$ cat src/rtl/hazard_scoreboard.sv
// Decode-side hazard unit: tracks in-flight destination tags across DEPTH stages
// plus one iterative MDU operation, and derives stall, issue and forward selects.
module hazard_scoreboard #(
    parameter int AW         = 5,
    parameter int NSRC       = 2,
    parameter int DEPTH      = 3,
    parameter int LOAD_AVAIL = 2,
    parameter int MDU_LAT    = 4,
    localparam int FW        = $clog2(DEPTH + 2)
) (
    input  logic                 clk,
    input  logic                 rst,
    input  logic                 id_valid,
    input  logic [NSRC*AW-1:0]   id_src_addr,
    input  logic [NSRC-1:0]      id_src_used,
    input  logic [AW-1:0]        id_dst_addr,
    input  logic                 id_wreg,
    input  logic                 id_load,
    input  logic                 id_mdu,
    input  logic                 flush,
    output logic                 stall,
    output logic                 issue,
    output logic [NSRC*FW-1:0]   fwd_sel,
    output logic                 mdu_busy,
    output logic                 mdu_done,
    output logic [AW-1:0]        mdu_dst,
    output logic [AW-1:0]        wb_dst,
    output logic                 wb_wreg
);
    localparam int CW = $clog2(MDU_LAT + 1);

    logic          st_vld  [1:DEPTH];
    logic [AW-1:0] st_dst  [1:DEPTH];
    logic          st_wreg [1:DEPTH];
    logic          st_load [1:DEPTH];

    logic [CW-1:0] mdu_cnt;
    logic          mdu_wreg;
    logic          mdu_pend;
    logic          pipe_issue;
    logic          load_use;
    logic          mdu_raw;
    logic          waw;

    logic [AW-1:0] src;
    logic [FW-1:0] sel;
    logic          lu;
    logic          mdu_hit;

    assign mdu_done   = mdu_busy & (mdu_cnt == CW'(1));
    assign mdu_pend   = mdu_busy & ~mdu_done;
    assign pipe_issue = issue & ~id_mdu;

    // Tag pipeline: unconditional shift; bubbles carry all-zero tags.
    always_ff @(posedge clk) begin
        if (rst) begin
            for (int k = 1; k <= DEPTH; k++) begin
                st_vld[k]  <= 1'b0;
                st_dst[k]  <= '0;
                st_wreg[k] <= 1'b0;
                st_load[k] <= 1'b0;
            end
        end else begin
            st_vld[1]  <= pipe_issue;
            st_dst[1]  <= pipe_issue ? id_dst_addr : '0;
            st_wreg[1] <= pipe_issue & id_wreg;
            st_load[1] <= pipe_issue & id_load;
            for (int k = 2; k <= DEPTH; k++) begin
                st_vld[k]  <= st_vld[k-1];
                st_dst[k]  <= st_dst[k-1];
                st_wreg[k] <= st_wreg[k-1];
                st_load[k] <= st_load[k-1];
            end
        end
    end

    // MDU scoreboard; a new op may reload in the done cycle of the previous one.
    always_ff @(posedge clk) begin
        if (rst) begin
            mdu_busy <= 1'b0;
            mdu_cnt  <= '0;
            mdu_dst  <= '0;
            mdu_wreg <= 1'b0;
        end else if (issue & id_mdu) begin
            mdu_busy <= 1'b1;
            mdu_cnt  <= CW'(MDU_LAT);
            mdu_dst  <= id_dst_addr;
            mdu_wreg <= id_wreg & (id_dst_addr != '0);
        end else if (mdu_busy) begin
            if (mdu_done) begin
                mdu_busy <= 1'b0;
                mdu_cnt  <= '0;
            end else begin
                mdu_cnt <= mdu_cnt - CW'(1);
            end
        end
    end

    // Oldest-to-youngest scan so the youngest match is the one left standing.
    always_comb begin
        load_use = 1'b0;
        mdu_raw  = 1'b0;
        fwd_sel  = '0;
        src      = '0;
        sel      = '0;
        lu       = 1'b0;
        mdu_hit  = 1'b0;
        for (int i = 0; i < NSRC; i++) begin
            src = id_src_addr[i*AW +: AW];
            sel = '0;
            lu  = 1'b0;
            for (int k = DEPTH; k >= 1; k--) begin
                if (id_src_used[i] && (src != '0) && st_vld[k] && st_wreg[k] && (st_dst[k] == src)) begin
                    sel = FW'(k);
                    lu  = st_load[k] && (k < LOAD_AVAIL);
                end
            end
            mdu_hit = id_src_used[i] && (src != '0) && mdu_wreg && (src == mdu_dst);
            if (mdu_hit && mdu_done) begin
                sel = FW'(DEPTH + 1);
                lu  = 1'b0;
            end
            if (mdu_hit && mdu_pend)
                mdu_raw = 1'b1;
            load_use = load_use | lu;
            fwd_sel[i*FW +: FW] = sel;
        end
    end

    assign waw   = id_wreg & (id_dst_addr != '0) & mdu_wreg & (id_dst_addr == mdu_dst) & mdu_pend;
    assign stall = id_valid & (load_use | mdu_raw | (id_mdu & mdu_pend) | waw);
    assign issue = id_valid & ~stall & ~flush;

    assign wb_dst  = st_dst[DEPTH];
    assign wb_wreg = st_vld[DEPTH] & st_wreg[DEPTH];

endmodule
$ cat config.mk
export PLATFORM = ihp-sg13g2
export DESIGN_NAME = hazard_scoreboard
export DESIGN_NICKNAME = d
export VERILOG_FILES = /design/src/rtl/hazard_scoreboard.sv
export SDC_FILE = /design/constraint.sdc
export NUM_CORES = 1
export LEC_CHECK = 0
export CAP_MARGIN = 20
export CORE_MARGIN = 22
export CORE_UTILIZATION = 57
export DETAILED_ROUTE_END_ITERATION = 10
export DONT_BUFFER_PORTS = 1
export GPL_TIMING_DRIVEN = 0
export MAX_ROUTING_LAYER = Metal4
export PLACE_DENSITY_LB_ADDON = 0.1
export SYNTH_ARGS = -nofsm -noshare
export SYNTH_HDL_FRONTEND = slang
export SYNTH_SLANG_ARGS = --single-unit
$ cat constraint.sdc
create_clock -name clk -period 2.8 [get_ports clk]
set_clock_uncertainty 0.2 [all_clocks]
set_input_delay 0.42 -clock clk [delete_from_list [all_inputs] [get_ports clk]]
set_output_delay 0.42 -clock clk [all_outputs]
set_load 0.03 [all_outputs]
# Yosys cells after proc, flatten, opt, wreduce, memory -nomap -nowiden

Memories as Yosys holds them, arrays and structs flattened.
Cells that the tools add are included.

Add/sub/neg operators: 1
Eq/ne operators: 10
Mux-type cells: 36
Bitwise logic cells: 35
Reductions and logical operators: 33

Operators with widths:

| cell                                                 | number |
|---|---|
| equality test 5 bit                                  | 9 |
| logical AND 1 bit                                    | 28 |
| 2-to-1 mux 3 bit                                     | 9 |
| 2-to-1 mux 1 bit                                     | 21 |
| 2-to-1 mux 5 bit                                     | 4 |
| bitwise OR 1 bit                                     | 16 |
| AND 1 bit                                            | 15 |
| nonzero test 5 bit                                   | 3 |
| 2-to-1 mux 2 bit                                     | 2 |
| NOT 1 bit                                            | 4 |
| equality test 3 x 1 -> 1 bit (second input constant) | 1 |
| subtractor 3 x 1 -> 3 bit (second input constant)    | 1 |
| nonzero test 2 bit                                   | 1 |
| OR reduction 2 bit                                   | 1 |

Bits in registers: 10
Bits in writable memories: 24
Bits of input ports: 24
Output and inout port bits: 21
Word-level logic and storage cells: 124
Memories kept: 4

Memories:

| name    | words | width | rd ports | clocked after Yosys merged registers in | wr ports | RTL line | source |
|---|---|---|---|---|---|---|---|
| st_dst  | 3     | 5     | 3        | 0                                       | 3        | 33       | `logic [AW-1:0] st_dst [1:DEPTH];` |
| st_load | 3     | 1     | 2        | 0                                       | 3        | 35       | `logic st_load [1:DEPTH];` |
| st_vld  | 3     | 1     | 3        | 0                                       | 3        | 32       | `logic st_vld [1:DEPTH];` |
| st_wreg | 3     | 1     | 3        | 0                                       | 3        | 34       | `logic st_wreg [1:DEPTH];` |

# Longest topological paths before layout

Gate-level depths: netlist (run 1).

Depth in word-level cells: 18
Mapped depth: 8
Depth with buffers taken out: 7

# Least setup slack after synthesis (run 1)

OpenSTA, ideal clock, no wires.

Kind: in2out
Start point: in id_src_addr[2]
End point: out issue
Arrival time: 1.433 ns
Data required time: 2.180 ns
Path slack: 0.747 ns
Cell stages on the path: 7
Buffers on the path: 1
Cell sequence: xor2_1 -> nor4_2 -> nand4_1 -> a221oi_1 -> nand4_1 -> buf_1 -> inv_1

Word-level cells in the longest chain between the ends: 15
Elaborated cells on any way between the ends: 23
Classes of those cells: 2 x eq/ne; 4 x mux; 8 x bitwise; 9 x reduce/logical

RTL lines:

| element                          | RTL line | source |
|---|---|---|
| start: declaration               | 14       | `input logic [NSRC*AW-1:0] id_src_addr,` |
| nonzero test 5 bit               | 113, 118 |  |
| logical AND 1 bit                | 113, 118 |  |
| logical AND 1 bit (3 in series)  | 113      | `if (id_src_used[i] && (src != '0) && st_vld[k] && st_wreg[k] && (st_dst[k] == src)) begin` |
| 2-to-1 mux 1 bit                 | 113      |  |
| 2-to-1 mux 1 bit                 | 119      | `if (mdu_hit && mdu_done) begin` |
| bitwise OR 1 bit                 | 125      | `load_use = load_use \| lu;` |
| bitwise OR 1 bit * (3 in series) | 131      | `assign stall = id_valid & (load_use \| mdu_raw \| (id_mdu & mdu_pend) \| waw);` |
| AND 1 bit *                      | 131      |  |
| NOT 1 bit *                      | 132      | `assign issue = id_valid & ~stall & ~flush;` |
| AND 1 bit * (2 in series)        | 132      |  |
| end: declaration                 | 22       | `output logic issue,` |

Every way passes the cells marked *; elsewhere a longest branch is shown, timed or not.

# Worst setup path after layout (run 1)

Start point: reg mdu_busy
End point: out issue

Word-level cells in the longest chain between the ends: 13
Elaborated cells on any way between the ends: 21
Classes of those cells: 4 x mux; 13 x bitwise; 4 x reduce/logical

RTL lines:

| element                        | RTL line | source |
|---|---|---|
| start: declaration             | 24       | `output logic mdu_busy,` |
| start signal: assignment       | 80       | `mdu_busy <= 1'b0;` |
| start signal: assignment       | 85       | `mdu_busy <= 1'b1;` |
| start signal: assignment       | 91       | `mdu_busy <= 1'b0;` |
| AND 1 bit *                    | 50       | `assign mdu_done = mdu_busy & (mdu_cnt == CW'(1));` |
| via mdu_done                   | 25       | `output logic mdu_done,` |
| NOT 1 bit                      | 51       | `assign mdu_pend = mdu_busy & ~mdu_done;` |
| AND 1 bit                      | 51       |  |
| logical AND 1 bit              | 123      | `if (mdu_hit && mdu_pend)` |
| 2-to-1 mux 1 bit (2 in series) | 123      |  |
| bitwise OR 1 bit (2 in series) | 131      |  |
| bitwise OR 1 bit *             | 131      |  |
| AND 1 bit *                    | 131      |  |
| NOT 1 bit *                    | 132      |  |
| AND 1 bit * (2 in series)      | 132      |  |

Mark *: on every way through the listed nets, which the timed path passes. The rest lies on a longest branch.

==> key figures, run 1 <==
Global routing
  • Largest net degree at the start of global routing: 9
  • Total track usage: 0.0893
  • Initial antenna violation count: 0
  • First-pass GRT wire length: 10.4 mm
  • Vias in the first global route: around 1500
  • Total grt overflow: 0

Synthesis
  • Post-synthesis sequential area ratio: 0.444
  • Main flop type after synthesis: dfrbpq_1
  • Post-synth top area share: 0.444
  • Count of cell types in the netlist: 26
  • Largest family of logic cells by synthesized area: simple AND/OR/NAND/NOR gates
  • Post-synthesis simple-gate area fraction: 0.268
  • Cells after Synth: 214
  • Synth area leader: dfrbpq_1
  • YS warnings: 4
  • XOR/XNOR Fraction of Synth Area: 0.197
  • FF+latch count, synth: 32
  • Syn Area/Cell: 16.5 sq um
  • Top cells by area in the synthesized netlist: dfrbpq_1 44%, xnor2_1 15%, nor2b_1 7.4%, xor2_1 4.5%, nand4_1 3.7%
  • Compound-Gate Fraction of Synth Area: 0.0262
  • Mapped Area: approximately 0.0035 sq mm
  • Mux cell area share after synthesis: 0.0308

Die
  • Overall die width: about 120 microns
  • Tapcells: 0
  • I/O pin cnt: 45
  • Total die area: 0.0151 sq mm
  • Cell row count: 20
  • Core Area: between 0.005 and 0.006 sq mm
  • Initial Utilization: 0.597
  • Die span in y: 123 microns

Pwr
  • Static Leak: 138 nW
  • Worst vdd ir: roughly 0.0016 V
  • Power Dens Cells: 235 mW/mm^2

Placement
  • Worst slack, placed: 0.477 ns
  • Dpl hpwl: 5.54 mm
  • GP Congestion: 0.710
  • PortBufs: 0

Clocking
  • Root Buffer: buf_4
  • CTS tree: built
  • Sinks on Clock Net: 32
  • Post-CTS setup repair buffer count: 0
  • CTS buffer count: 9
  • Clock Tree Buf Depth: 2
  • Worst skew pair latency: 0.22 ns
  • Max H-tree Level: 3
  • Clock transition at path regs: 0.04 ns
  • Hold_buf cts: 0
  • Post-CTS Resized: 0

STA
  • Fin crit share: 0.895
  • Tmin final: 2.51 ns
  • Final worst slack: 0.293 ns
  • Setup TNS: 0 ns
  • Max Clk Rate: around 400 MHz
  • Final setup violation count: 0
  • Final Max Tran Viols: 0
  • Slew @ Worst Pin: 0.445 ns
  • RSZ-0062 raised after global routing: no
  • Max-fanout violation count: 0
  • Final hold vios: 0
  • Rel. slew slack: 0.823

Finish
  • Synth-to-Final Area Change: 11.1%
  • Diodes inserted: 0
  • Commonest non-fill, non-tap cell in the layout: xnor2_1
  • Fin util: 0.663
  • Most frequent cells in the layout: 37 x xnor2_1, 32 x dfrbpq_1, 32 x tiehi
  • Fin nets: roughly 290
  • Layout cell share with drive strength beyond 1: 0.0502

Routing
  • Drc violations: 0
  • Iter 0 DRT Violations: 76
  • Via Count: 1488
  • Drt via density: 5.75
  • DR pass1 iterations: 4
  • Antenna-violating nets left: 0
  • Total Wirelength: 6.70 mm
  • Post-DR wirelength/cell: roughly 26 microns

Setup path
  • WS Path Type: reg2out
  • Worst path slowest cell: dfrbpq_1
  • Crit. End Element: primary output
  • Crit start category: flop
  • WP buf/inv: 4
  • Max Fanout on Critical Path: 8
  • CP top delay family: buffers and inverters
  • Worst Path Required: 2.18 ns
  • CP Cell Sequence: nand3_1 > inv_2 > nand4_1 > a221oi_1 > nand4_1 > buf_1 > buf_1 > inv_1
  • WP data arrival: approximately 1.9 ns
  • Max incr delay on CP: between 0.3 and 0.4 ns

Flow run
  • Max Cap Viol: 0

Outcome
  • Status: completed

Hold path
  • Hold Crit Class: reg2reg
worst paths after layout:
path / start / to / slack, ns / depth (start not counted)
max: mdu_busy / issue / 0.29 / 8
min: st_vld[0][2] / st_vld[0][3] / 0.07 / 1
max reg2reg: mdu_busy / mdu_dst[4] / 0.77 / 8
min reg2reg: st_vld[0][2] / st_vld[0][3] / 0.07 / 1
power breakdown:
group          total, mW  internal [mW]  switching [mW]
clock network      0.217          0.117           0.100
logic             0.0626         0.0316          0.0309
registers          0.643          0.631          0.0113
total              0.923          0.780           0.142
cell usage after synthesis (4+ instances only):
master,count
nor2b_1,29
nand4_1,12
nor2_1,18
mux2_1,6
buf_1,9
o21ai_1,4
nor4_1,9
nand2_1,14
nand2b_1,4
xnor2_1,37
inv_1,5
dfrbpq_1,32
xor2_1,11
cell type report:
cell class                 instances  area, sq um
tie                               32          232
inverter                           6         34.5
multi-input combinational        165         1840
sequential                        32         1570
timing repair buffer               5         36.3
clock buffer                       9          131
buffer                            10         79.8
fill                             310         1990
stage by stage:
step / std cells / hold slack [ns] / total power, mW / area, sq um
6_report: 259 / 0.0729 / 0.923 / 3920
5_1_grt: 259 / 0.0534 / 0.956 / 3920
4_1_cts: 259 / 0.0690 / 0.929 / 3920
3_5_place_dp: 250 / 0.0631 / 0.711 / 3790
3_3_place_gp: 245 / 0.0595 / 0.708 / 3760
2_1_floorplan: 245 / 0.0569 / 0.699 / 3760
kinds of logic after synthesis:
family	Yosys count
simple gates	102
xor+xnor	48
flops	32
buf+inv	16
compound gates	9
mux	6
other cells	1
routing by layer:
metal | up-vias | routed length [microns] | global-route usage
Metal1 | 795 | - | -
Metal2 | 651 | 3350 | 0.158
Metal3 | 42 | 3240 | 0.105
Metal4 | 0 | 110 | 0
Metal5 | - | 0 | -
registers in the layout (all words and copies together) (netlist names):
register,count
st_load,1
mdu_busy,1
mdu_cnt,3
st_wreg,3
st_vld,3
mdu_wreg,1
st_dst,15
mdu_dst,5
Power figures use the tool's default switching activity.
==> run 2: changes to the inputs <==
Settings changed: ABC_AREA from default to 1.
==> run 2 against run 1 <==
  * Via count grew 13%
  * Die area grew 3.4%
  * Setup slack lost 0.057 ns
  * Synthesized cell count grew 26%
  * Sequential cell count is the same
  * Combinational power grew 10%
  * First-iteration DRC count shrank 13%
  * Clock power grew 2%
  * Routed wire length grew 4.4%
  * Global-route usage grew 0.34 points
  * Critical endpoint unchanged
  * Largest power group unchanged
==> key figures, run 2 <==
Placement
  • Post-place instance area: 0.00397 sq mm
  • Dpl hpwl: around 5.7 mm
  • PortBufs: 0
  • GP Congestion: 0.724

Clocking
  • Worst skew pair latency: between 0.2 and 0.25 ns
  • CTS tree: built
  • Clock transition at path regs: around 0.040 ns
  • CTS buffer count: 9
  • Sinks on Clock Net: 32
  • Post-CTS setup repair buffer count: 0
  • Max H-tree Level: 3
  • Post-CTS Resized: 0
  • Hold_buf cts: 0
  • Root Buffer: buf_4
  • Clock Tree Buf Depth: 2

Die
  • Die span in y: 125 microns
  • Cell row count: 21
  • I/O pin cnt: 45
  • Core Area: 0.00640 sq mm
  • Tapcells: 0
  • Total die area: 0.0156 sq mm
  • Initial Utilization: 0.581
  • Overall die width: 125 microns

Routing
  • Via Count: 1678
  • Antenna-violating nets left: 0
  • Drt via density: 5.38
  • Post-DR wirelength/cell: about 22 microns
  • Iter 0 DRT Violations: 66
  • Total Wirelength: 7.00 mm
  • DR pass1 iterations: 4
  • Drc violations: 0

Synthesis
  • Cells after Synth: roughly 270
  • Synth top cells by count: 45 x nand2_1, 33 x inv_1, 32 x dfrbpq_1, 25 x nor2_1, 20 x nor2b_1
  • Compound-Gate Fraction of Synth Area: 0.0458
  • Largest family of logic cells by synthesized area: simple AND/OR/NAND/NOR gates
  • Syn Area/Cell: 13.8 sq um
  • YS warnings: 4
  • Synth area leader: dfrbpq_1
  • Main flop type after synthesis: dfrbpq_1
  • XOR/XNOR Fraction of Synth Area: 0.137
  • Post-synthesis sequential area ratio: 0.421
  • Count of cell types in the netlist: 27
  • Top-count cell post-synth: nand2_1
  • Top cells by area in the synthesized netlist: dfrbpq_1 42%, nand2_1 8.8%, xnor2_1 7.0%, xor2_1 6.6%, nor2_1 4.9%
  • Mapped Area: 0.00372 sq mm
  • FF+latch count, synth: 32
  • Mux cell area share after synthesis: 0
  • Post-synthesis simple-gate area fraction: 0.319
  • Post-synth top area share: 0.421

Hold path
  • Hold_sp: st_vld[0][2]
  • WHS Path Cells: 1
  • Hold Crit Class: reg2reg
  • Hold Path End: st_vld[0][3]

STA
  • Final hold vios: 0
  • Tmin final: 2.56 ns
  • RSZ-0062 raised after global routing: no
  • Fin crit share: 0.916
  • Max-fanout violation count: 0
  • Final setup violation count: 0
  • Final Max Tran Viols: 0
  • Final hold slack: 0.0720 ns
  • Setup TNS: 0 ns
  • Max Clk Rate: 390 MHz
  • Slew @ Worst Pin: 0.505 ns
  • Rel. slew slack: 0.799

Pwr
  • Tot Pwr: roughly 0.94 mW
  • Static Leak: 154 nW
  • Sequential fraction of design power: 0.689
  • Comb power frac: 0.074
  • Pint: 0.779 mW
  • Power Dens Cells: 229 mW/mm^2
  • Worst vdd ir: about 0.0061 V
  • Power share of the clock group: 0.237
  • Sw frac: 0.169
  • Switch Pwr: between 0.15 and 0.2 mW

Setup path
  • R2R setup slack: 0.76 ns
  • Crit. End Element: primary output
  • Worst r2r src: mdu_busy
  • WP buf/inv: 2
  • Path depth of the worst reg2reg path: 12
  • CP Cell Sequence: inv_2 > nor4_2 > nand4_1 > nand2_2 > nand2_2 > a21oi_2 > nand2_2 > inv_1
  • Max incr delay on CP: about 0.39 ns
  • Top cell by count, worst path: nand2_2
  • CP top delay family: simple AND/OR/NAND/NOR gates
  • Max Fanout on Critical Path: 8
  • FF-to-FF End: mdu_dst[4]
  • WS Path Type: reg2out
  • Crit start category: flop
  • WP data arrival: roughly 1.9 ns
  • Worst Path Required: between 2 and 2.5 ns
  • Worst path slowest cell: nor4_2

Finish
  • Diodes inserted: 0
  • Largest register FFs: 15
  • Synth-to-Final Area Change: 10.1%
  • Fin util: 0.640
  • Commonest non-fill, non-tap cell in the layout: nand2_1
  • Most flops, register: st_dst
  • Fin area: ~0.0041 sq mm
  • Fin nets: roughly 340
  • Layout cell share with drive strength beyond 1: 0.0801
  • Largest registers: st_dst x15, mdu_dst x5
  • Most frequent cells in the layout: 45 x nand2_1, 33 x inv_1, 32 x dfrbpq_1, 32 x tiehi, 25 x nor2_1

Global routing
  • First-pass GRT wire length: ~11 mm
  • Initial antenna violation count: 0
  • Total grt overflow: 0
  • Vias in the first global route: between 1500 and 2000
  • Largest net degree at the start of global routing: 9
  • Total track usage: 0.0926

Outcome
  • Status: completed

Flow run
  • Max Cap Viol: 0
run 2: cell types whose count changed in the layout (fill, tap and decap cells not counted), moves of 5 or more:
cell	delta
nor3_1	+11
nor2_1	+7
nor4_1	-8
xnor2_1	-19
nor2b_1	-9
nand2_2	+5
a21oi_1	+6
mux2_1	-6
nand2_1	+31
xor2_1	+6
inv_1	+28
run 2: through the flow:
step                      worst slack, ns  instances
after detailed placement            0.490        303
after global routing               0.0823        312
after CTS                           0.235        312
final                               0.236        312
after global placement              0.473        300
after floorplan                     0.778        300
run 2: power groups by stage:
stage	combinational, mW	clock, mW	sequential (mW)
5_1_grt	0.0777	0.250	0.647
3_5_place_dp	0.0682	0	0.653
6_report	0.0689	0.222	0.646
3_3_place_gp	0.0659	0	0.653
4_1_cts	0.0684	0.230	0.646
2_1_floorplan	0.0572	0	0.649
run 2: metal layers:
layer | GRT usage | routed length (microns)
Metal2 | 0.167 | 3480
Metal4 | 0 | 262
Metal5 | - | 0
Metal3 | 0.106 | 3260
run 2: worst register-to-register path, delay by kind of cell, from the launching register on:
family,cells,stage delay (ns)
buffers and inverters,3,0.31
AND/OR/NAND/NOR,9,1.12
flip-flops,1,0.29
run 2: layout make-up:
cell class / instances / area (sq um)
tie cells: 32 / 232
flip-flops and latches: 32 / 1570
repair buffers: 3 / 21.8
fillers: 357 / 2300
clock buffers: 9 / 131
inverters: 37 / 212
plain buffers: 9 / 67.1
multi-input cells: 190 / 1870
run 2: kinds of logic after synthesis:
kind of cell | after synthesis
simple gates | 138
buf+inv | 46
xor+xnor | 35
flops | 32
compound gates | 17
other cells | 1
run 2: worst max path at each step:
stage,cells after the start,end,startpoint,slack (ns)
floorplan,8,issue,mdu_busy,0.78
global placement,8,issue,mdu_busy,0.47
detailed placement,8,issue,mdu_busy,0.49
CTS,8,issue,mdu_busy,0.23
global route,8,issue,mdu_busy,0.08
finish,8,issue,mdu_busy,0.24
==> run 3: changes to the inputs <==
Settings changed: CELL_PAD_IN_SITES_DETAIL_PLACEMENT from default to 1, CELL_PAD_IN_SITES_GLOBAL_PLACEMENT from default to 2, CORE_ASPECT_RATIO from default to 0.5, CORE_UTILIZATION 57 to 42, SLEW_MARGIN from default to 5.
==> run 3 against run 2 <==
  * Total power grew 0.75%
  * Largest cell class unchanged
  * Sequential power hardly changed
  * Non-clock buffer count did not move
  * Via count is the same
  * Die area increased by 26%
  * Sequential cell count unchanged
  * Global-route usage fell by 0.94 points
  * Setup slack worse by 0.025 ns
  * Cell count stayed put
  * Clock power rose by 2%
  * Combinational power grew 4.1%
==> key figures, run 3 (synthesis results as in run 2) <==
Routing
  • Drc violations: 0
  • Drt via density: 5.38
  • DR WL Metal4: roughly 90 microns
  • Post-DR wirelength/cell: 26.5 microns
  • DR WL Metal3: roughly 4 mm
  • Iter 0 DRT Violations: 52
  • Total Wirelength: 8.26 mm
  • DR pass1 iterations: 4
  • Via Count: around 1700
  • Antenna-violating nets left: 0
  • Metal2 WL: 4.20 mm

Finish
  • Commonest non-fill, non-tap cell in the layout: nand2_1
  • Largest register FFs: 15
  • Layout cell share with drive strength beyond 1: 0.0801
  • Diodes inserted: 0
  • Most frequent cells in the layout: 45 x nand2_1, 33 x inv_1, 32 x dfrbpq_1, 32 x tiehi, 25 x nor2_1
  • Fin nets: 338
  • Most flops, register: st_dst
  • Fin util: 0.480
  • Largest registers: st_dst x15, mdu_dst x5
  • Fin cells: 312
  • Synth-to-Final Area Change: 10.1%

Clocking
  • Clock transition at path regs: 0.04 ns
  • Sinks on Clock Net: 32
  • Max H-tree Level: 3
  • Hold_buf cts: 0
  • Clock Tree Buf Depth: 2
  • CTS tree: built
  • Post-CTS setup repair buffer count: 0
  • Root Buffer: buf_4
  • CTS buffer count: 9
  • Post-CTS Resized: 0
  • Worst skew pair latency: 0.23 ns

Setup path
  • Crit start category: flop
  • Path depth of the worst reg2reg path: 12
  • WS Path Type: reg2out
  • Crit path capture: issue
  • CP startpoint: mdu_busy
  • Top cell by count, worst path: nand2_2
  • WP data arrival: 1.97 ns
  • CP Cell Sequence: inv_2 > nor4_2 > nand4_1 > nand2_2 > nand2_2 > a21oi_2 > nand2_2 > inv_1
  • Crit. End Element: primary output
  • Worst r2r src: mdu_busy
  • Max Fanout on Critical Path: 8
  • FF-to-FF End: mdu_wreg
  • Worst path slowest cell: nor4_2
  • R2R setup slack: ~0.7 ns
  • Worst Path Required: 2.18 ns
  • Max incr delay on CP: 0.41 ns

STA
  • Final Max Tran Viols: 0
  • Fin crit share: 0.924
  • Final setup violation count: 0
  • Final hold vios: 0
  • Max-fanout violation count: 0
  • Max Clk Rate: 386 MHz
  • Final worst slack: 0.212 ns
  • Tmin final: 2.59 ns
  • Rel. slew slack: 0.796
  • RSZ-0062 raised after global routing: no
  • Slew @ Worst Pin: 0.512 ns
  • Setup TNS: 0 ns

Placement
  • Worst slack, placed: about 0.42 ns
  • GP Congestion: 0.643
  • Dpl hpwl: 6.81 mm
  • PortBufs: 0
  • Placed instance count: between 300 and 400

Global routing
  • Largest net degree at the start of global routing: 9
  • Total grt overflow: 0
  • Initial antenna violation count: 0
  • Total track usage: 0.0832
  • First-pass GRT wire length: 12.7 mm
  • Vias in the first global route: 1820

Die
  • Core Area: 0.00854 sq mm
  • Total die area: 0.0196 sq mm
  • Cell row count: 17
  • I/O pin cnt: 45
  • Overall die width: 177 microns
  • Tapcells: 0
  • Die span in y: roughly 110 microns
  • Initial Utilization: 0.436

Flow run
  • Max Cap Viol: 0

Hold path
  • Hold Crit Class: reg2reg

Outcome
  • Status: completed

Pwr
  • Worst vdd ir: between 0.001 and 0.0015 V
  • Power Dens Cells: 230 mW/mm^2
  • Static Leak: 259 nW
[run 3: cell counts in the layout (fill, tap and decap cells not counted)]
Identical to the previous run, type by type.
[run 3: power breakdown]
part           internal [mW]  total [mW]  switching (mW)
Sequential             0.632       0.646          0.0132
Combinational         0.0290      0.0717          0.0427
Clock                  0.117       0.226           0.109
Total                  0.779       0.944           0.165
[run 3: stage by stage]
step / total power, mW / hold WS (ns) / cell area (sq um)
2_1_floorplan: 0.707 / 0.0569 / 3950
3_3_place_gp: 0.721 / 0.0627 / 3950
3_5_place_dp: 0.724 / 0.0657 / 3970
4_1_cts: 0.952 / 0.0745 / 4100
5_1_grt: 0.980 / 0.0617 / 4100
6_report: 0.944 / 0.0720 / 4100
[run 3: final cells by class]
cell class | count | area (sq um)
fillers | 633 | 4450
multi-input cells | 190 | 1870
flip-flops and latches | 32 | 1570
tie cells | 32 | 232
inverters | 37 | 212
clock buffers | 9 | 131
plain buffers | 9 | 67.1
repair buffers | 3 | 21.8
[run 3: how the worst min path moves through the flow]
| stage | start | to | slack, ns | depth (start not counted) |
|---|---|---|---|---|
| after floorplan | st_vld[0][1] | st_vld[0][2] | 0.06 | 1 |
| final | st_vld[0][1] | st_vld[0][2] | 0.07 | 1 |
| after CTS | id_load | st_load[1] | 0.07 | 1 |
| after global routing | id_load | st_load[1] | 0.06 | 1 |
| after detailed placement | st_wreg[0][1] | st_wreg[0][2] | 0.07 | 1 |
| after global placement | st_wreg[0][2] | st_wreg[0][3] | 0.06 | 1 |
[run 3: metal layers]
layer / part of all wire / vias to the layer above / track usage
Metal1: - / 922 / -
Metal2: 0.51 / 744 / 0.142
Metal3: 0.48 / 12 / 0.100
Metal4: 0.011 / 0 / 0.00234
Metal5: 0 / - / -
[run 3: worst max-delay path: cells and delay by family (launching register included)]
family | cells | cell delay, ns
DFF | 1 | 0.30
AOI/OAI and AO/OA | 1 | 0.19
buffers and inverters | 2 | 0.25
and+or+nand+nor | 5 | 1.01
